[src/rtl/cic_decim_ctrl_if.sv]
// Sample handshake bundle for the CIC decimation sequencer.
// The slave side is the sequencer: it takes s_valid/m_ready and drives
// s_ready/m_valid. The master side is the sample source/sink.
interface cic_decim_ctrl_if;
  logic s_valid;
  logic s_ready;
  logic m_valid;
  logic m_ready;

  modport master (
    output s_valid,
    output m_ready,
    input  s_ready,
    input  m_valid
  );

  modport slave (
    input  s_valid,
    input  m_ready,
    output s_ready,
    output m_valid
  );
endinterface

[src/rtl/cic_decim_ctrl.sv]
// Single-clock sequencer for a CIC decimator. It issues integrator and
// comb enables in place of a divided comb clock, runs the start-up
// clear/settle sequence, holds a one-deep output slot against downstream
// backpressure, supplies the output normalisation shift and keeps a
// sticky overflow flag.
module cic_decim_ctrl #(
  parameter int STAGES          = 1,
  parameter int MAX_RATE_LOG2   = 6,
  parameter int COMB_LAT        = 1,
  localparam int RL_W           = $clog2(MAX_RATE_LOG2 + 1),
  localparam int SH_W           = $clog2(STAGES * MAX_RATE_LOG2 + 1)
) (
  input  logic                clk,
  input  logic                rstn,
  input  logic                enable,
  input  logic [RL_W-1:0]     cfg_rate_log2,
  cic_decim_ctrl_if.slave     hs,
  output logic                integ_en,
  output logic                comb_en,
  output logic                filt_clr,
  output logic [SH_W-1:0]     out_shift,
  input  logic                ovf_in,
  input  logic                ovf_clr,
  output logic                ovf_sticky,
  output logic [1:0]          state
);

  typedef enum logic [1:0] {
    S_IDLE   = 2'd0,
    S_CLEAR  = 2'd1,
    S_SETTLE = 2'd2,
    S_RUN    = 2'd3
  } state_t;

  localparam int PH_W = MAX_RATE_LOG2;
  localparam int SC_W = (STAGES > 1) ? $clog2(STAGES + 1) : 1;
  localparam logic [SC_W-1:0] SETTLE_LAST = SC_W'((STAGES > 0) ? STAGES - 1 : 0);

  // Saturate the requested rate into the supported range [1, MAX_RATE_LOG2].
  function automatic logic [RL_W-1:0] clamp_rate(input logic [RL_W-1:0] r);
    if (r == '0)
      return RL_W'(1);
    else if (int'(r) > MAX_RATE_LOG2)
      return RL_W'(MAX_RATE_LOG2);
    else
      return r;
  endfunction

  // Bit growth of the CIC is STAGES*log2(rate); that is the shift to undo it.
  function automatic logic [SH_W-1:0] shift_for(input logic [RL_W-1:0] r);
    return SH_W'(STAGES * int'(r));
  endfunction

  state_t            state_q;
  state_t            state_d;
  logic [RL_W-1:0]   rate_log2_eff;
  logic [PH_W-1:0]   phase_cnt;
  logic [PH_W-1:0]   last_mask;
  logic [SC_W-1:0]   settle_cnt;
  logic              m_valid_q;
  logic              s_ready_c;
  logic              at_last;
  logic              active;
  logic              flush;
  logic              comb_run;
  logic              pipe_out;
  logic              pipe_busy;

  assign state    = state_q;
  assign active   = (state_q == S_SETTLE) || (state_q == S_RUN);
  assign at_last  = (phase_cnt == last_mask);
  // CLEAR and any disable wipe the in-flight block bookkeeping.
  assign flush    = (state_q == S_CLEAR) || !enable;
  assign filt_clr = (state_q == S_CLEAR);

  // A block boundary may only be accepted when the output slot and the
  // comb pipeline are both empty, so a finished block never overwrites one
  // that downstream has not taken yet.
  assign s_ready_c   = active && !(at_last && (m_valid_q || pipe_busy));
  assign hs.s_ready  = s_ready_c;
  assign hs.m_valid  = m_valid_q;
  assign integ_en    = hs.s_valid && s_ready_c;
  assign comb_en     = integ_en && at_last;
  assign comb_run    = comb_en && (state_q == S_RUN);

  // Wrap value of the phase counter: 2^rate_log2_eff - 1 as a bit mask.
  always_comb begin
    last_mask = '0;
    for (int i = 0; i < PH_W; i++) begin
      if (i < int'(rate_log2_eff))
        last_mask[i] = 1'b1;
    end
  end

  // State register.
  always_ff @(posedge clk or negedge rstn) begin
    if (!rstn)
      state_q <= S_IDLE;
    else
      state_q <= state_d;
  end

  // Next-state logic: disable dominates, CLEAR lasts one cycle, SETTLE
  // discards STAGES comb outputs before RUN.
  always_comb begin
    state_d = state_q;
    if (!enable) begin
      state_d = S_IDLE;
    end else begin
      case (state_q)
        S_IDLE:   state_d = S_CLEAR;
        S_CLEAR:  state_d = (STAGES > 0) ? S_SETTLE : S_RUN;
        S_SETTLE: begin
          if (comb_en && (settle_cnt == SETTLE_LAST))
            state_d = S_RUN;
        end
        S_RUN:    state_d = S_RUN;
        default:  state_d = S_IDLE;
      endcase
    end
  end

  // Rate and output shift are latched only when leaving IDLE.
  always_ff @(posedge clk or negedge rstn) begin
    if (!rstn) begin
      rate_log2_eff <= RL_W'(1);
      out_shift     <= SH_W'(STAGES);
    end else if ((state_q == S_IDLE) && enable) begin
      rate_log2_eff <= clamp_rate(cfg_rate_log2);
      out_shift     <= shift_for(clamp_rate(cfg_rate_log2));
    end
  end

  // Phase within the current decimation block.
  always_ff @(posedge clk or negedge rstn) begin
    if (!rstn)
      phase_cnt <= '0;
    else if (flush)
      phase_cnt <= '0;
    else if (integ_en)
      phase_cnt <= at_last ? '0 : phase_cnt + PH_W'(1);
  end

  // Number of comb outputs discarded so far during SETTLE.
  always_ff @(posedge clk or negedge rstn) begin
    if (!rstn)
      settle_cnt <= '0;
    else if (flush)
      settle_cnt <= '0;
    else if (comb_en && (state_q == S_SETTLE))
      settle_cnt <= settle_cnt + SC_W'(1);
  end

  // Comb latency tracking: the output slot register itself is the final
  // stage, so COMB_LAT-1 extra valid bits sit in front of it.
  generate
    if (COMB_LAT > 1) begin : g_pipe
      logic [COMB_LAT-2:0] vld_p;

      // Shift a RUN comb strobe towards the output slot.
      always_ff @(posedge clk or negedge rstn) begin
        if (!rstn) begin
          vld_p <= '0;
        end else if (flush) begin
          vld_p <= '0;
        end else begin
          for (int i = COMB_LAT - 2; i > 0; i--)
            vld_p[i] <= vld_p[i-1];
          vld_p[0] <= comb_run;
        end
      end

      assign pipe_out  = vld_p[COMB_LAT-2];
      assign pipe_busy = |vld_p;
    end else begin : g_nopipe
      assign pipe_out  = comb_run;
      assign pipe_busy = 1'b0;
    end
  endgenerate

  // Output slot: filled by the comb pipeline, emptied by a downstream transfer.
  always_ff @(posedge clk or negedge rstn) begin
    if (!rstn)
      m_valid_q <= 1'b0;
    else if (flush)
      m_valid_q <= 1'b0;
    else if (pipe_out)
      m_valid_q <= 1'b1;
    else if (m_valid_q && hs.m_ready)
      m_valid_q <= 1'b0;
  end

  // Sticky overflow: set wins over clear; datapath flags are meaningless
  // outside SETTLE/RUN and are ignored there.
  always_ff @(posedge clk or negedge rstn) begin
    if (!rstn)
      ovf_sticky <= 1'b0;
    else if (state_q == S_CLEAR)
      ovf_sticky <= 1'b0;
    else if (active && ovf_in)
      ovf_sticky <= 1'b1;
    else if (ovf_clr)
      ovf_sticky <= 1'b0;
  end

endmodule

[src/flat_wrapper.sv]
// flat-port wrapper written by rule: the top's interface ports become plain ports
module cic_decim_ctrl_flat 
#(
  parameter int STAGES          = 1,
  parameter int MAX_RATE_LOG2   = 6,
  parameter int COMB_LAT        = 1,
  localparam int RL_W           = $clog2(MAX_RATE_LOG2 + 1),
  localparam int SH_W           = $clog2(STAGES * MAX_RATE_LOG2 + 1)
)
  (clk, rstn, enable, cfg_rate_log2, integ_en, comb_en, filt_clr, out_shift, ovf_in, ovf_clr, ovf_sticky, state, hs_s_valid, hs_m_ready, hs_s_ready, hs_m_valid);
  cic_decim_ctrl_if hs_i ();
  input  logic clk;
  input  logic rstn;
  input  logic enable;
  input  logic [RL_W-1:0] cfg_rate_log2;
  output logic integ_en;
  output logic comb_en;
  output logic filt_clr;
  output logic [SH_W-1:0] out_shift;
  input  logic ovf_in;
  input  logic ovf_clr;
  output logic ovf_sticky;
  output logic [1:0] state;
  input wire logic [$bits(hs_i.s_valid)-1:0] hs_s_valid;
  input wire logic [$bits(hs_i.m_ready)-1:0] hs_m_ready;
  output wire logic [$bits(hs_i.s_ready)-1:0] hs_s_ready;
  output wire logic [$bits(hs_i.m_valid)-1:0] hs_m_valid;
  assign hs_i.s_valid = hs_s_valid;
  assign hs_i.m_ready = hs_m_ready;
  assign hs_s_ready = hs_i.s_ready;
  assign hs_m_valid = hs_i.m_valid;
  cic_decim_ctrl #(.STAGES(STAGES), .MAX_RATE_LOG2(MAX_RATE_LOG2), .COMB_LAT(COMB_LAT)) u_core (.clk(clk), .rstn(rstn), .enable(enable), .cfg_rate_log2(cfg_rate_log2), .hs(hs_i), .integ_en(integ_en), .comb_en(comb_en), .filt_clr(filt_clr), .out_shift(out_shift), .ovf_in(ovf_in), .ovf_clr(ovf_clr), .ovf_sticky(ovf_sticky), .state(state));
endmodule
[config.mk]
export PLATFORM = asap7
export DESIGN_NAME = cic_decim_ctrl_flat
export DESIGN_NICKNAME = d
export VERILOG_FILES = /design/src/rtl/cic_decim_ctrl_if.sv /design/src/rtl/cic_decim_ctrl.sv /design/src/flat_wrapper.sv
export SDC_FILE = /design/constraint.sdc
export NUM_CORES = 1
export LEC_CHECK = 0
export BUFFER_PORTS_ARGS = -buffer_cell BUFx2_ASAP7_75t_R
export CORE_MARGIN = 1.2
export CORE_UTILIZATION = 35
export CORNER = WC
export CTS_CLUSTER_DIAMETER = 50
export DETAILED_ROUTE_END_ITERATION = 12
export PLACE_DENSITY = 0.57
export RECOVER_POWER = 50
export SYNTH_ARGS = -nofsm -noshare
export SYNTH_HDL_FRONTEND = slang
export SYNTH_SLANG_ARGS = --single-unit
[constraint.sdc]
# times in ps, capacitances in fF
create_clock -name clk -period 525 [get_ports clk]
set_input_delay 52.5 -clock clk [delete_from_list [all_inputs] [get_ports clk]]
set_output_delay 52.5 -clock clk [all_outputs]
set_load 5 [all_outputs]
Yosys cells after proc, flatten, opt, wreduce, memory -nomap -nowiden
Cells that the tools add are included.
{"block": "totals", "regBits": 14, "wordCells": 63}
{"block": "classes", "add_sub_neg": 2, "magnitude_cmp": 7, "eq_ne": 5, "mux": 22, "n_bitwise": 1, "n_reduce_logical": 20}
{"op": "2-to-1 mux 6 bit", "n": 3}
{"op": "2-to-1 mux 1 bit", "n": 14}
{"op": "logical AND 1 bit", "n": 10}
{"op": "one-hot mux 2 bit (4 select lines)", "n": 1}
{"op": "adder 6 x 1 -> 6 bit, second input constant", "n": 1}
{"op": "equality test 6 bit", "n": 1}
{"op": "less-than comparator 1 x 3 -> 1 bit, first input constant", "n": 2}
{"op": "less-than comparator 2 x 3 -> 1 bit, first input constant", "n": 2}
{"op": "less-than comparator 3 bit, first input constant", "n": 2}
{"op": "2-to-1 mux 3 bit", "n": 2}
{"op": "nonzero test 3 bit", "n": 2}
{"op": "equality test 2 bit, second input constant", "n": 2}
{"op": "2-to-1 mux 2 bit", "n": 2}
{"op": "nonzero test 2 bit", "n": 2}
{"op": "> comparator 3 bit, second input constant", "n": 1}
{"op": "zero test 3 bit", "n": 1}
{"op": "inequality test 3 bit, second input constant", "n": 1}
{"op": "equality test 2 x 1 -> 1 bit, second input constant", "n": 1}
{"op": "zero test 1 bit", "n": 2}
{"op": "zero test 2 bit", "n": 1}
{"op": "logical OR 1 bit", "n": 2}
{"op": "adder 1 bit, second input constant", "n": 1}
{"op": "NOT 1 bit", "n": 1}

Logic depth before layout (Yosys ltp)
Gate-level depths: netlist of the first run.
{"block": "logic_depth", "ltp_word": 12, "mapped_depth": 9, "mapped_depth_nobuf": 8}

Least setup slack after synthesis of the first run
No wires, ideal clock.
{"block": "synth_path", "path_kind": "reg2reg", "from": "register, netlist name u_core.out_shift[0]", "to": "register u_core.phase_cnt[1]", "arrival_ps": 426.4, "slack_ps": 63.6, "stages_incl_launch_ff": 8, "n_path_buf": 0, "cell_sequence": "DFFASRHQNx1 -> INVx1 -> OR4x1 -> AO31x2 -> AOI22x1 -> AOI21x1 -> AO21x1 -> AND3x2"}
{"element": "end signal: assignment", "line_no": "cic_decim_ctrl.sv:141", "source": "phase_cnt <= at_last ? '0 : phase_cnt + PH_W'(1);"}
{"element": "end: declaration", "line_no": "cic_decim_ctrl.sv:57", "source": "logic [PH_W-1:0] phase_cnt;"}

==> summary.txt, run 1 <==
FLOORPLAN
---------------------------------------------------------------------------------
X dimension of the die .............................................     8.624 um
Effective utilization at floorplan .................................       0.3708
Number of placed I/O pins ..........................................           21
Placeable core region ..............................................  36.57 sq um
DIE AREA ...........................................................  74.37 sq um
Die height .........................................................     8.624 um
Number of rows in the core area ....................................           22

DRT
---------------------------------------------------------------------------------
Drc violations .....................................................            0
Number of vias in the routed layout ................................         1043
Total M4 wirelength after detailed routing .........................        21 um
Number of optimization iterations in the first detailed-route pass .            2
Post-DR vias/cell ..................................................        5.404
Violation count after the first detailed-route iteration ...........           19
Wire length on M3 ..................................................       141 um
Wire length on M2 ..................................................       104 um
Routed Wire Length .................................................       274 um
Average wire per cell in the routed design .........................     1.420 um
ANT nets after route ...............................................            0

FINISH
---------------------------------------------------------------------------------
Area overhead of the layout relative to synthesis ..................       34.84%
Most common library cell in the layout ignoring fill and taps ...... BUFx2_ASAP7_75t_R
Filler Cell Count ..................................................          211
Share of cells above drive strength 1 ..............................       0.4430
Total inserted antenna cells .......................................            0
Nets ...............................................................          160
Finished Core Util .................................................       0.5000
Most frequent cells in the layout .................................. BUFx2_ASAP7_75t_R, DFFASRHQNx1_ASAP7_75t_R, TIEHIx1_ASAP7_75t_R

LOGIC SYNTHESIS
---------------------------------------------------------------------------------
Async set-reset flop share out of synthesis ........................        1.000
Main flop type after synthesis ..................................... DFFASRHQNx1_ASAP7_75t_R
Library cells used by synthesis ....................................           29
Average cell area after synthesis .................................. 0.1356 sq um
Number of warnings reported in the yosys synthesis log .............            1
Instance count of the mapped netlist ...............................          100
Post-Synthesis Cell Area ...........................................  13.56 sq um
Sequential fraction of the synthesis area ..........................       0.3914
Number of synthesized register bits ................................           14

SETUP PATH
---------------------------------------------------------------------------------
Cell mode on critical path ......................................... BUFx3_ASAP7_75t_R
Largest fanout of any net on the critical path .....................            5
CP endpoint kind ...................................................   output pin
Largest delay share family, worst path ............................. buffers and inverters
Worst path slowest cell ............................................ DFFASRHQNx1_ASAP7_75t_R
Worst Path Required ................................................       473 ps
Cells traversed along the worst timing path ........................ BUFx3, OR4x1, OA21x2, AOI22x1, BUFx3, AOI21x1, BUFx3
Buffers & Inverters on Critical Path ...............................            3
Worst path max stage delay .........................................       123 ps
Arrival time at the worst endpoint .................................       463 ps
Startpoint class of the critical path ..............................     register
Crit path kind ..................................................... register to output pin

PLACE
---------------------------------------------------------------------------------
Pre-CTS setup slack ................................................     40.88 ps
Final RePlAce weighted congestion ..................................       0.4693
HPWL after detailed placement ......................................     207.5 um
Number of port buffers .............................................           20

GRT
---------------------------------------------------------------------------------
Remaining global-route overflow ....................................            0
M3 layer usage reported by global route ............................      0.09888
Number of global-route vias before repair ..........................         1027
Wire length of the first global-routing pass .......................       467 um
Total track usage ..................................................      0.04789
M2 track demand over resource ......................................      0.09646
Most heavily used metal layer in global routing ....................           M3
Global routing usage on M4 .........................................      0.01946
Pin count of the biggest net entering global routing ...............           15

PWR
---------------------------------------------------------------------------------
Max VDD drop .......................................................    0.8228 mV
Power density relative to cell area ................................ 3846 nW/um^2
Cell leakage power .................................................     212.7 nW

STA
---------------------------------------------------------------------------------
Achievable Freq ....................................................     1939 MHz
Final min period ...................................................     515.8 ps
Unrepaired setup endpoints after global routing ....................         true
Setup Total Neg Slack ..............................................         0 ps
Final setup vio count ..............................................            0
Hold Vio Cnt, Final ................................................            0
Skew final .........................................................     5.175 ps
Final worst-path cycle share .......................................       0.9824
Slack of the critical path .........................................     9.222 ps
Transition time at the pin with the least slew margin ..............     111.4 ps
Number of max-slew violations in the final report ..................            0
Relative slew slack ................................................       0.6519

CLOCK TREE
---------------------------------------------------------------------------------
Total clock sinks ..................................................           14
H-Tree Level Count .................................................            1
Clock-pin slew on the worst setup and hold paths ...................        41 ps
Maximum root-to-sink buffer count ..................................            2
TritonCTS clock tree ...............................................        built
Library cell used as clock root buffer ............................. BUFx2_ASAP7_75t_R
Worst-skew pair later-pin latency ..................................        63 ps
TritonCTS Buffers ..................................................            3

WORST HOLD PATH
---------------------------------------------------------------------------------
Worst min-delay path class ......................................... input pin to asynchronous set/reset pin

OUTCOME
---------------------------------------------------------------------------------
Run status .........................................................    completed

FLOW RUN
---------------------------------------------------------------------------------
Max-cap check violation count ......................................            0

## layer usage
| layer | part of all wire | up-vias |
|---|---|---|
| M2 | 0.38 | 571 |
| M6 | 0 | 0 |
| M7 | 0 | - |
| M1 | - | 413 |
| M5 | 0.026 | 0 |
| M4 | 0.077 | 11 |
| M3 | 0.51 | 48 |
## sequential cells by signal, indices dropped and copies added, names as in the netlist
register	flops
u_core.settle_cnt	1
u_core.out_shift	3
u_core.hs.m_valid	1
u_core.state	2
u_core.ovf_sticky	1
u_core.phase_cnt	6
## cell type report
cell class | count | area (sq um) | share of cell area
Inverter | 14 | 0.6707 | 0.03668
Multi-Input combinational cell | 68 | 7.232 | 0.3955
Tap cell | 44 | 1.283 | 0.07018
Clock buffer | 4 | 0.3937 | 0.02153
Timing Repair Buffer | 35 | 2.785 | 0.1523
Tie cell | 14 | 0.6124 | 0.03349
Sequential cell | 14 | 5.307 | 0.2903
## per-stage QoR
| stage | area, sq um | power (mW) | cells | hold slack, ps |
|---|---|---|---|---|
| after floorplan | 14.13 | 0.04519 | 113 | 9.658 |
| after detailed placement | 16.87 | 0.05031 | 178 | 71.38 |
| after CTS | 17.90 | 0.06950 | 189 | 12.39 |
| final | 18.28 | 0.07032 | 193 | 13.33 |
| after global placement | 16.87 | 0.05021 | 178 | 70.95 |
| after global routing | 18.28 | 0.07340 | 193 | 9.903 |
## logic make-up after synthesis
| logic type | count (synthesis) | share of synthesized area |
|---|---|---|
| buf+inv | 17 | 0.07204 |
| fa+ha+maj | 1 | 0.009677 |
| xor+xnor | 6 | 0.07312 |
| simple gates | 39 | 0.2785 |
| flops | 14 | 0.3914 |
| compound gates | 22 | 0.1720 |
| other cells | 1 | 0.003226 |
## report_power, final
| part | switching, mW | internal (mW) |
|---|---|---|
| Clock | 0.00819 | 0.00957 |
| Combinational | 0.0160 | 0.0142 |
| Sequential | 0.00325 | 0.0190 |
## Yosys cell counts, types with 2 or more instances
master / count / area share
AND4x1_ASAP7_75t_R: 2 / 0.015
OAI21x1_ASAP7_75t_R: 2 / 0.017
NAND2x1_ASAP7_75t_R: 7 / 0.045
INVx2_ASAP7_75t_R: 3 / 0.013
DFFASRHQNx1_ASAP7_75t_R: 14 / 0.39
BUFx2_ASAP7_75t_R: 2 / 0.011
XOR2x2_ASAP7_75t_R: 2 / 0.024
OR3x1_ASAP7_75t_R: 8 / 0.052
INVx1_ASAP7_75t_R: 10 / 0.032
NOR2x1_ASAP7_75t_R: 3 / 0.019
OR4x1_ASAP7_75t_R: 2 / 0.015
AND2x4_ASAP7_75t_R: 4 / 0.043
AND3x1_ASAP7_75t_R: 3 / 0.019
AOI21x1_ASAP7_75t_R: 2 / 0.017
XNOR2x2_ASAP7_75t_R: 2 / 0.024
AO21x1_ASAP7_75t_R: 10 / 0.065
OA21x2_ASAP7_75t_R: 6 / 0.045
AND2x2_ASAP7_75t_R: 7 / 0.045
## repair_timing
| item | in CTS | in global routing |
|---|---|---|
| hold endpoints to repair | 13 | 0 |
| setup buffers | 6 | 4 |
| hold buffers | 1 | 0 |
| pin swaps | 5 | 3 |
| endpoints found under the setup margin | 3 | 3 |
| gates resized for setup | 2 | 4 |
## worst reg2reg max path: cells and delay by family (launching register included)
family / cells / stage delay, ps
DFF: 1 / 123
AOI/OAI and AO/OA: 2 / 80
buffers and inverters: 3 / 117
and+or+nand+nor: 3 / 125
xor gates and xnor gates: 1 / 38
## worst paths after layout
kind	from	endpoint	slack (ps)	cells after the start
worst min register to register	u_core.ovf_sticky$_DFFE_PN0P_	u_core.ovf_sticky$_DFFE_PN0P_	122	2
max in group asynchronous	rstn	u_core.out_shift[0]$_DFFE_PN1P_	452	2
worst max register to register	u_core.out_shift[1]$_DFFE_PN0P_	u_core.settle_cnt$_DFFE_PN0P_	20	9
min in group clk	enable	u_core.state[1]$_DFFE_PN0P_	14	2
worst min-delay path	rstn	u_core.phase_cnt[0]$_DFFE_PN0P_	13	2
worst max-delay path	u_core.out_shift[1]$_DFFE_PN0P_	hs_s_ready	9	7
No activity file was read; power rests on OpenSTA's default activity.
==> run 2: changes to the inputs <==
--- a/config.mk
+++ b/config.mk
@@ -5,6 +5,7 @@
 export SDC_FILE = /design/constraint.sdc
 export NUM_CORES = 1
 export LEC_CHECK = 0
+export ABC_AREA = 1
 export BUFFER_PORTS_ARGS = -buffer_cell BUFx2_ASAP7_75t_R
 export CORE_MARGIN = 1.2
 export CORE_UTILIZATION = 35
==> run 2 against run 1 <==
Effect of this change:
- fmax rose by 2.8%
- clock power fell by 30%
- global-route usage fell by 0.19 points
- die area rose by 5.7%
- combinational power rose by 29%
- design area rose by 0.16%
- register-to-register slack improved by 5 ps
- core utilization fell by 3.7 points
- via count fell by 3.4%
==> summary.txt, run 2 <==
OUTCOME
----------------------------------------------------------------------------------
Run status ..........................................................    completed   unchanged

FINISH
----------------------------------------------------------------------------------
Nets ................................................................          161   was 160
Most frequent cells in the layout ................................... BUFx2_ASAP7_75t_R, NAND2x1_ASAP7_75t_R, DFFASRHQNx1_ASAP7_75t_R, TIEHIx1_ASAP7_75t_R, INVx1_ASAP7_75t_R   was BUFx2_ASAP7_75t_R, DFFASRHQNx1_ASAP7_75t_R, TIEHIx1_ASAP7_75t_R
Register with the highest flop count ................................ u_core.phase_cnt   unchanged
Most common library cell in the layout ignoring fill and taps ....... BUFx2_ASAP7_75t_R   unchanged
Flip-flop count of the largest register, all copies and words added .            6   unchanged
Total inserted antenna cells ........................................            0   unchanged
Share of cells above drive strength 1 ...............................       0.3557   was 0.4430
Area overhead of the layout relative to synthesis ...................       25.10%   was 34.84%
Filler Cell Count ...................................................          224   was 211
Finished Core Util ..................................................       0.4628   was 0.5000

WORST HOLD PATH
----------------------------------------------------------------------------------
Sink of the worst hold path ......................................... u_core.state[1]$_DFFE_PN0P_
Worst min-delay path class .......................................... input pin to register   was input pin to asynchronous set/reset pin
Number of cells on the worst hold path ..............................            2
HP Start ............................................................       enable

CLOCK TREE
----------------------------------------------------------------------------------
TritonCTS clock tree ................................................        built   unchanged
Total clock sinks ...................................................           14   unchanged
Maximum root-to-sink buffer count ...................................            2   unchanged
Library cell used as clock root buffer .............................. BUFx2_ASAP7_75t_R   unchanged
Clock-pin slew on the worst setup and hold paths ....................        39 ps   was 41 ps
Worst-skew pair later-pin latency ...................................        62 ps   was 63 ps
TritonCTS Buffers ...................................................            3   unchanged
H-Tree Level Count ..................................................            1   unchanged

LOGIC SYNTHESIS
----------------------------------------------------------------------------------
Library cell with the highest instance count after synthesis ........ NAND2x1_ASAP7_75t_R   was DFFASRHQNx1_ASAP7_75t_R
Main flop type after synthesis ...................................... DFFASRHQNx1_ASAP7_75t_R   unchanged
Largest cells by area after synthesis ............................... DFFASRHQNx1_ASAP7_75t_R, NAND2x1_ASAP7_75t_R, AOI21x1_ASAP7_75t_R, OR3x1_ASAP7_75t_R, XOR2x2_ASAP7_75t_R   was DFFASRHQNx1_ASAP7_75t_R, AO21x1_ASAP7_75t_R, OR3x1_ASAP7_75t_R, AND2x2_ASAP7_75t_R, NAND2x1_ASAP7_75t_R
Cell type contributing the most total cell area after synthesis ..... DFFASRHQNx1_ASAP7_75t_R   unchanged
Post-Synthesis Cell Area ............................................  14.64 sq um   was 13.56 sq um
Synth top cells by count ............................................ NAND2x1_ASAP7_75t_R, DFFASRHQNx1_ASAP7_75t_R, INVx1_ASAP7_75t_R   was DFFASRHQNx1_ASAP7_75t_R, AO21x1_ASAP7_75t_R, INVx1_ASAP7_75t_R
Async set-reset flop share out of synthesis .........................        1.000   unchanged
Average cell area after synthesis ................................... 0.1343 sq um   was 0.1356 sq um
Instance count of the mapped netlist ................................          109   was 100
Number of warnings reported in the yosys synthesis log ..............            1   unchanged
Number of synthesized register bits .................................           14   unchanged
Library cells used by synthesis .....................................           27   was 29
Sequential fraction of the synthesis area ...........................       0.3625   was 0.3914
Post-synth top area share ...........................................       0.3625   was 0.3914

FLOORPLAN
----------------------------------------------------------------------------------
X dimension of the die ..............................................     8.867 um   was 8.624 um
DIE AREA ............................................................  78.62 sq um   was 74.37 sq um
Effective utilization at floorplan ..................................       0.3699   was 0.3708
Die height ..........................................................     8.867 um   was 8.624 um
Number of placed I/O pins ...........................................           21   unchanged
Number of rows in the core area .....................................           23   was 22
Placeable core region ...............................................  39.57 sq um   was 36.57 sq um

DRT
----------------------------------------------------------------------------------
Average wire per cell in the routed design ..........................     1.395 um   was 1.420 um
ANT nets after route ................................................            0   unchanged
Routed Wire Length ..................................................       272 um   was 274 um
Post-DR vias/cell ...................................................        5.169   was 5.404
Number of vias in the routed layout .................................         1008   was 1043
Violation count after the first detailed-route iteration ............           11   was 19
Number of optimization iterations in the first detailed-route pass ..            2   unchanged
Drc violations ......................................................            0   unchanged

PWR
----------------------------------------------------------------------------------
Sw frac .............................................................       0.4508   was 0.3901
Net switching component of the power ................................   0.03446 mW   was 0.02743 mW
Power density relative to cell area ................................. 4174 nW/um^2   was 3846 nW/um^2
Cell leakage power ..................................................     177.0 nW   was 212.7 nW
Max VDD drop ........................................................     1.024 mV   was 0.8228 mV
Internal power ......................................................   0.04180 mW   was 0.04267 mW
Portion of total power attributed to combinational logic ............        0.513   was 0.431
Portion of total power attributed to the clock network ..............        0.162   was 0.253
Portion of total power attributed to sequential cells ...............        0.324   was 0.316

SETUP PATH
----------------------------------------------------------------------------------
Arrival time at the worst endpoint ..................................       449 ps   was 463 ps
Critical R2R Launch ................................................. u_core.out_shift[1]$_DFFE_PN0P_   unchanged
Reg2Reg Depth .......................................................           11   was 9
Startpoint class of the critical path ...............................     register   unchanged
Worst Path Required .................................................       473 ps   about the same
Flop-to-flop setup slack ............................................        25 ps   was 20 ps
Largest fanout of any net on the critical path ......................            4   was 5
CP endpoint kind ....................................................   output pin   unchanged
Crit path kind ...................................................... register to output pin   unchanged
Endpoint of the worst-slack reg-to-reg timing path .................. u_core.phase_cnt[4]$_DFFE_PN0P_   was u_core.settle_cnt$_DFFE_PN0P_

PLACE
----------------------------------------------------------------------------------
Final RePlAce weighted congestion ...................................       0.4705   was 0.4693
Number of port buffers ..............................................           20   unchanged
HPWL after detailed placement .......................................     218.7 um   was 207.5 um

GRT
----------------------------------------------------------------------------------
Remaining global-route overflow .....................................            0   unchanged
Wire length of the first global-routing pass ........................       456 um   was 467 um
Number of global-route vias before repair ...........................         1013   was 1027
Total track usage ...................................................      0.04602   was 0.04789
Pin count of the biggest net entering global routing ................           15   unchanged

STA
----------------------------------------------------------------------------------
Setup Total Neg Slack ...............................................         0 ps   unchanged
Unrepaired setup endpoints after global routing .....................        false   was true
Transition time at the pin with the least slew margin ...............     133.0 ps   was 111.4 ps
Relative slew slack .................................................       0.5843   was 0.6519
Achievable Freq .....................................................     1993 MHz   was 1939 MHz
Number of max-slew violations in the final report ...................            0   unchanged
Final worst-path cycle share ........................................       0.9556   was 0.9824
Final setup vio count ...............................................            0   unchanged
Hold Vio Cnt, Final .................................................            0   unchanged
Skew final ..........................................................     4.119 ps   was 5.175 ps
Final min period ....................................................     501.7 ps   was 515.8 ps
Final hold slack ....................................................     12.28 ps   was 13.33 ps

FLOW RUN
----------------------------------------------------------------------------------
Max-cap check violation count .......................................            0   unchanged

[run 2: cell types whose count changed after synthesis, sizes merged, moves of 3 or more]
| cell | delta |
|---|---|
| XOR2 | +3 |
| AO21 | -8 |
| AOI21 | +6 |
| NOR2 | +6 |
| AND3 | -3 |
| OA21 | -4 |
| NAND2 | +12 |
| AND2 | -7 |
[run 2: routing by layer]
metal / vias up / wire, um / global-route usage
M1: 406 / - / -
M2: 552 / 105 / 0.09018
M3: 36 / 132 / 0.09227
M4: 14 / 21 / 0.02101
M5: 0 / 13 / 0.02189
M6: 0 / 0 / 0
M7: - / 0 / 0
[run 2: cell families after synthesis]
kind of cell / count (synthesis) / synth area share
AO/OA/AOI/OAI: 18 / 0.1414
XOR/XNOR: 8 / 0.08865
adder cells (fa/ha/maj): 1 / 0.008964
buffers and inverters: 21 / 0.1016
flip-flops: 14 / 0.3625
other: 1 / 0.002988
AND/OR/NAND/NOR: 46 / 0.2938
[run 2: worst max path at each step]
stage	startpoint	end	slack, ps	cells after the start
4_1_cts	u_core.out_shift[1]$_DFFE_PN0P_	integ_en	3	8
5_1_grt	u_core.out_shift[1]$_DFFE_PN0P_	integ_en	3	9
2_1_floorplan	u_core.out_shift[2]$_DFFE_PN0P_	u_core.phase_cnt[0]$_DFFE_PN0P_	44	9
3_5_place_dp	u_core.out_shift[1]$_DFFE_PN0P_	u_core.phase_cnt[4]$_DFFE_PN0P_	32	8
3_3_place_gp	u_core.out_shift[1]$_DFFE_PN0P_	u_core.phase_cnt[1]$_DFFE_PN0P_	38	8
6_report	u_core.out_shift[1]$_DFFE_PN0P_	integ_en	23	9
[run 2: final cells by class]
type                    count  area (sq um)  share of cell area
multi-input cells          73         7.815              0.4268
flip-flops and latches     14         5.307              0.2898
repair buffers             29         2.231              0.1218
well taps                  46         1.341             0.07325
inverters                  16        0.7873             0.04299
tie cells                  14        0.6124             0.03344
clock buffers               3        0.2187             0.01194
[run 2: what timing repair did]
item | 4_1_cts | 5_1_grt
hold buffers | 1 | 0
setup endpoints to repair | 2 | 2
gates cloned | 0 | 0
hold endpoints to repair | 13 | 0
gates resized for setup | 1 | 4
setup buffers | 1 | 5
pin swaps | 0 | 3
[run 2: through the flow]
| stage | power, mW | cells | area, sq um | setup slack [ps] |
|---|---|---|---|---|
| 2_1_floorplan | 0.05915 | 122 | 15.21 | 43.51 |
| 3_3_place_gp | 0.06267 | 185 | 17.47 | 38.22 |
| 3_5_place_dp | 0.06276 | 185 | 17.47 | 31.68 |
| 4_1_cts | 0.07590 | 190 | 17.86 | 3.416 |
| 5_1_grt | 0.08044 | 195 | 18.31 | 2.506 |
| 6_report | 0.07643 | 195 | 18.31 | 23.32 |
[run 2: power by group through the flow]
stage	combinational (mW)	clock [mW]	sequential [mW]
after floorplan	0.0349	0	0.0243
after global routing	0.0414	0.0139	0.0251
after CTS	0.0383	0.0129	0.0247
final	0.0392	0.0124	0.0248
after global placement	0.0368	0	0.0258
after detailed placement	0.0368	0	0.0260
[run 2: worst max-delay path, cell delays in order (launching register included)]
cell and delay [ps]:
DFFASRHQNx1_ASAP7_75t_R 123, BUFx3_ASAP7_75t_R 52, INVx3_ASAP7_75t_R 14, NAND2x1_ASAP7_75t_R 14, AOI21x1_ASAP7_75t_R 21, OAI21x1_ASAP7_75t_R 21
NOR3x1_ASAP7_75t_R 34, AOI21x1_ASAP7_75t_R 29, AND2x2_ASAP7_75t_R 42, BUFx3_ASAP7_75t_R 37
==> run 3: changes to the inputs <==
--- a/config.mk
+++ b/config.mk
@@ -7,7 +7,7 @@
 export LEC_CHECK = 0
 export ABC_AREA = 1
 export BUFFER_PORTS_ARGS = -buffer_cell BUFx2_ASAP7_75t_R
-export CORE_MARGIN = 1.2
+export CORE_MARGIN = 3
 export CORE_UTILIZATION = 35
 export CORNER = WC
 export CTS_CLUSTER_DIAMETER = 50
==> run 3 against run 2 <==
Effect of this change:
- clock skew up 1.0 ps
- design area fell by 1.9%
- sequential cell count stayed put
- sequential power down 2%
- non-clock buffer count decreased by 4
- cell count is 2.1% lower
- first-iteration DRC count is 150% higher
- highest routed layer unchanged
- core utilization decreased by 1.3 points
- via count fell by 2.6%
- hold slack improved by 2.9 ps
- die area rose by 98%
- clock power barely moved
==> summary.txt, run 3 (same netlist as run 2, synthesis figures left out) <==
STA
----------------------------------------------------------------------------------
Transition time at the pin with the least slew margin ...............     132.4 ps   was 133.0 ps
Skew final ..........................................................     5.136 ps   was 4.119 ps
Final min period ....................................................     501.5 ps   was 501.7 ps
Hold Vio Cnt, Final .................................................            0   unchanged
Setup Total Neg Slack ...............................................         0 ps   unchanged
Number of max-slew violations in the final report ...................            0   unchanged
Final hold slack ....................................................     15.18 ps   was 12.28 ps
Unrepaired setup endpoints after global routing .....................        false   unchanged
Final setup vio count ...............................................            0   unchanged
Final worst-path cycle share ........................................       0.9552   was 0.9556
Relative slew slack .................................................       0.5863   was 0.5843
Achievable Freq .....................................................     1994 MHz   was 1993 MHz

DRT
----------------------------------------------------------------------------------
Drc violations ......................................................            0   unchanged
Number of optimization iterations in the first detailed-route pass ..            2   unchanged
Total M4 wirelength after detailed routing ..........................        42 um   was 21 um
Post-DR vias/cell ...................................................        5.141   was 5.169
Routed Wire Length ..................................................       304 um   was 272 um
Wire length on M3 ...................................................       133 um   was 132 um
Wire length on M2 ...................................................       107 um   was 105 um
Violation count after the first detailed-route iteration ............           27   was 11
ANT nets after route ................................................            0   unchanged
Number of vias in the routed layout .................................          982   was 1008
Average wire per cell in the routed design ..........................     1.592 um   was 1.395 um

GRT
----------------------------------------------------------------------------------
Wire length of the first global-routing pass ........................       480 um   was 456 um
Pin count of the biggest net entering global routing ................           15   unchanged
Total track usage ...................................................      0.02516   was 0.04602
Number of global-route vias before repair ...........................          990   was 1013
Remaining global-route overflow .....................................            0   unchanged

CLOCK TREE
----------------------------------------------------------------------------------
TritonCTS Buffers ...................................................            3   unchanged
Total clock sinks ...................................................           14   unchanged
Clock-pin slew on the worst setup and hold paths ....................        39 ps   about the same
Maximum root-to-sink buffer count ...................................            2   unchanged
H-Tree Level Count ..................................................            1   unchanged
Library cell used as clock root buffer .............................. BUFx2_ASAP7_75t_R   unchanged
TritonCTS clock tree ................................................        built   unchanged
Worst-skew pair later-pin latency ...................................        62 ps   about the same

SETUP PATH
----------------------------------------------------------------------------------
CP endpoint kind ....................................................   output pin   unchanged
Cell mode on critical path .......................................... BUFx3_ASAP7_75t_R
Startpoint class of the critical path ...............................     register   unchanged
Largest fanout of any net on the critical path ......................            9   was 4
Arrival time at the worst endpoint ..................................       449 ps   about the same
Crit path kind ...................................................... register to output pin   unchanged
Worst path max stage delay ..........................................        90 ps   was 123 ps
Worst Path Required .................................................       473 ps   about the same
Worst path slowest cell ............................................. DFFASRHQNx1_ASAP7_75t_R   unchanged
Cells traversed along the worst timing path ......................... BUFx3, NAND2x2, XOR2x1, OAI21x1, NOR3x1, AND4x2, BUFx3   was BUFx3, INVx3, NAND2x1, AOI21x1, OAI21x1, NOR3x1, AOI21x1, AND2x2, BUFx3

PWR
----------------------------------------------------------------------------------
Max VDD drop ........................................................    0.9580 mV   was 1.024 mV
Power density relative to cell area ................................. 4193 nW/um^2   was 4174 nW/um^2
Cell leakage power ..................................................     168.0 nW   was 177.0 nW

FLOW RUN
----------------------------------------------------------------------------------
Max-cap check violation count .......................................            0   unchanged

FINISH
----------------------------------------------------------------------------------
Register with the highest flop count ................................ u_core.phase_cnt   unchanged
Filler Cell Count ...................................................          230   was 224
Multi-input gate area in the final layout ...........................  7.815 sq um   unchanged
Total inserted antenna cells ........................................            0   unchanged
Nets ................................................................          157   was 161
Most common library cell in the layout ignoring fill and taps ....... BUFx2_ASAP7_75t_R   unchanged
Flip-flop count of the largest register, all copies and words added .            6   unchanged
Sequential cell area ................................................  5.307 sq um   unchanged
Share of cells above drive strength 1 ...............................       0.3379   was 0.3557
Area overhead of the layout relative to synthesis ...................       22.71%   was 25.10%
Most frequent cells in the layout ................................... BUFx2_ASAP7_75t_R, NAND2x1_ASAP7_75t_R, DFFASRHQNx1_ASAP7_75t_R, TIEHIx1_ASAP7_75t_R, INVx1_ASAP7_75t_R   unchanged

FLOORPLAN
----------------------------------------------------------------------------------
DIE AREA ............................................................  155.4 sq um   was 78.62 sq um
Effective utilization at floorplan ..................................       0.3668   was 0.3699
Number of placed I/O pins ...........................................           21   unchanged
Die height ..........................................................     12.47 um   was 8.867 um
Placeable core region ...............................................  39.91 sq um   was 39.57 sq um
Number of rows in the core area .....................................           23   unchanged
X dimension of the die ..............................................     12.47 um   was 8.867 um

OUTCOME
----------------------------------------------------------------------------------
Run status ..........................................................    completed   unchanged

PLACE
----------------------------------------------------------------------------------
Final RePlAce weighted congestion ...................................       0.4717   was 0.4705
Number of port buffers ..............................................           20   unchanged
HPWL after detailed placement .......................................     261.6 um   was 218.7 um

WORST HOLD PATH
----------------------------------------------------------------------------------
Worst min-delay path class .......................................... input pin to asynchronous set/reset pin   was input pin to register

-- run 3: cell count changes in the layout (fill, tap and decap cells not counted), sizes merged --
cell  previous run  this run
BUF             32        28
-- run 3: power breakdown --
group / leakage (nW) / total [mW] / switching (mW) / internal [mW]
clock: 2.83 / 0.0121 / 0.00752 / 0.00460
combinational: 137 / 0.0389 / 0.0231 / 0.0156
sequential: 28.7 / 0.0243 / 0.00335 / 0.0210
-- run 3: repair_timing --
action,CTS,global route
resized for setup,1,1
endpoints found under the setup margin,2,2
setup buffers,1,1
hold buffers,1,0
hold endpoints to repair,13,0
-- run 3: final timing paths --
check,startpoint,to,slack [ps],cells after the start
setup reg to reg,u_core.out_shift[0]$_DFFE_PN1P_,u_core.phase_cnt[5]$_DFFE_PN0P_,61,9
hold reg to reg,u_core.ovf_sticky$_DFFE_PN0P_,u_core.ovf_sticky$_DFFE_PN0P_,108,2
hold / removal,rstn,u_core.phase_cnt[3]$_DFFE_PN0P_,15,2
max in group asynchronous,rstn,u_core.out_shift[0]$_DFFE_PN1P_,448,2
min in group clk,enable,u_core.state[1]$_DFFE_PN0P_,17,2
setup / recovery,u_core.out_shift[2]$_DFFE_PN0P_,comb_en,24,7
-- run 3: critical path: cells and delay by family (launching register included) --
kind | cells | cell delay [ps]
compound gates | 1 | 24
xor+xnor | 1 | 40
buf+inv | 2 | 94
flops | 1 | 90
simple gates | 3 | 137
-- run 3: area by class of cell --
class / count / share of cell area
Clock buffer: 3 / 0.01218
Multi-Input combinational cell: 73 / 0.4351
Timing Repair Buffer: 25 / 0.1047
Sequential cell: 14 / 0.2955
Tie cell: 14 / 0.03409
Tap cell: 46 / 0.07468
Inverter: 16 / 0.04383
-- run 3: metal layers --
metal	share of wire	up-vias	global-route usage
M1	-	398	-
M2	0.35	534	0.04349
M3	0.44	36	0.04619
M4	0.14	14	0.02186
M5	0.066	0	0.01324
M6	0	0	0
M7	0	-	0
-- run 3: per-stage QoR --
stage,instance area (sq um),instances,power [mW],worst slack [ps],util
CTS,17.86,190,0.07561,5.254,0.4476
detailed placement,17.47,185,0.06307,34.45,0.4377
global placement,17.47,185,0.06286,40.83,0.4377
finish,17.96,191,0.07532,23.51,0.4501
floorplan,15.21,122,0.05915,43.51,-
global route,17.96,191,0.07892,3.401,0.4501
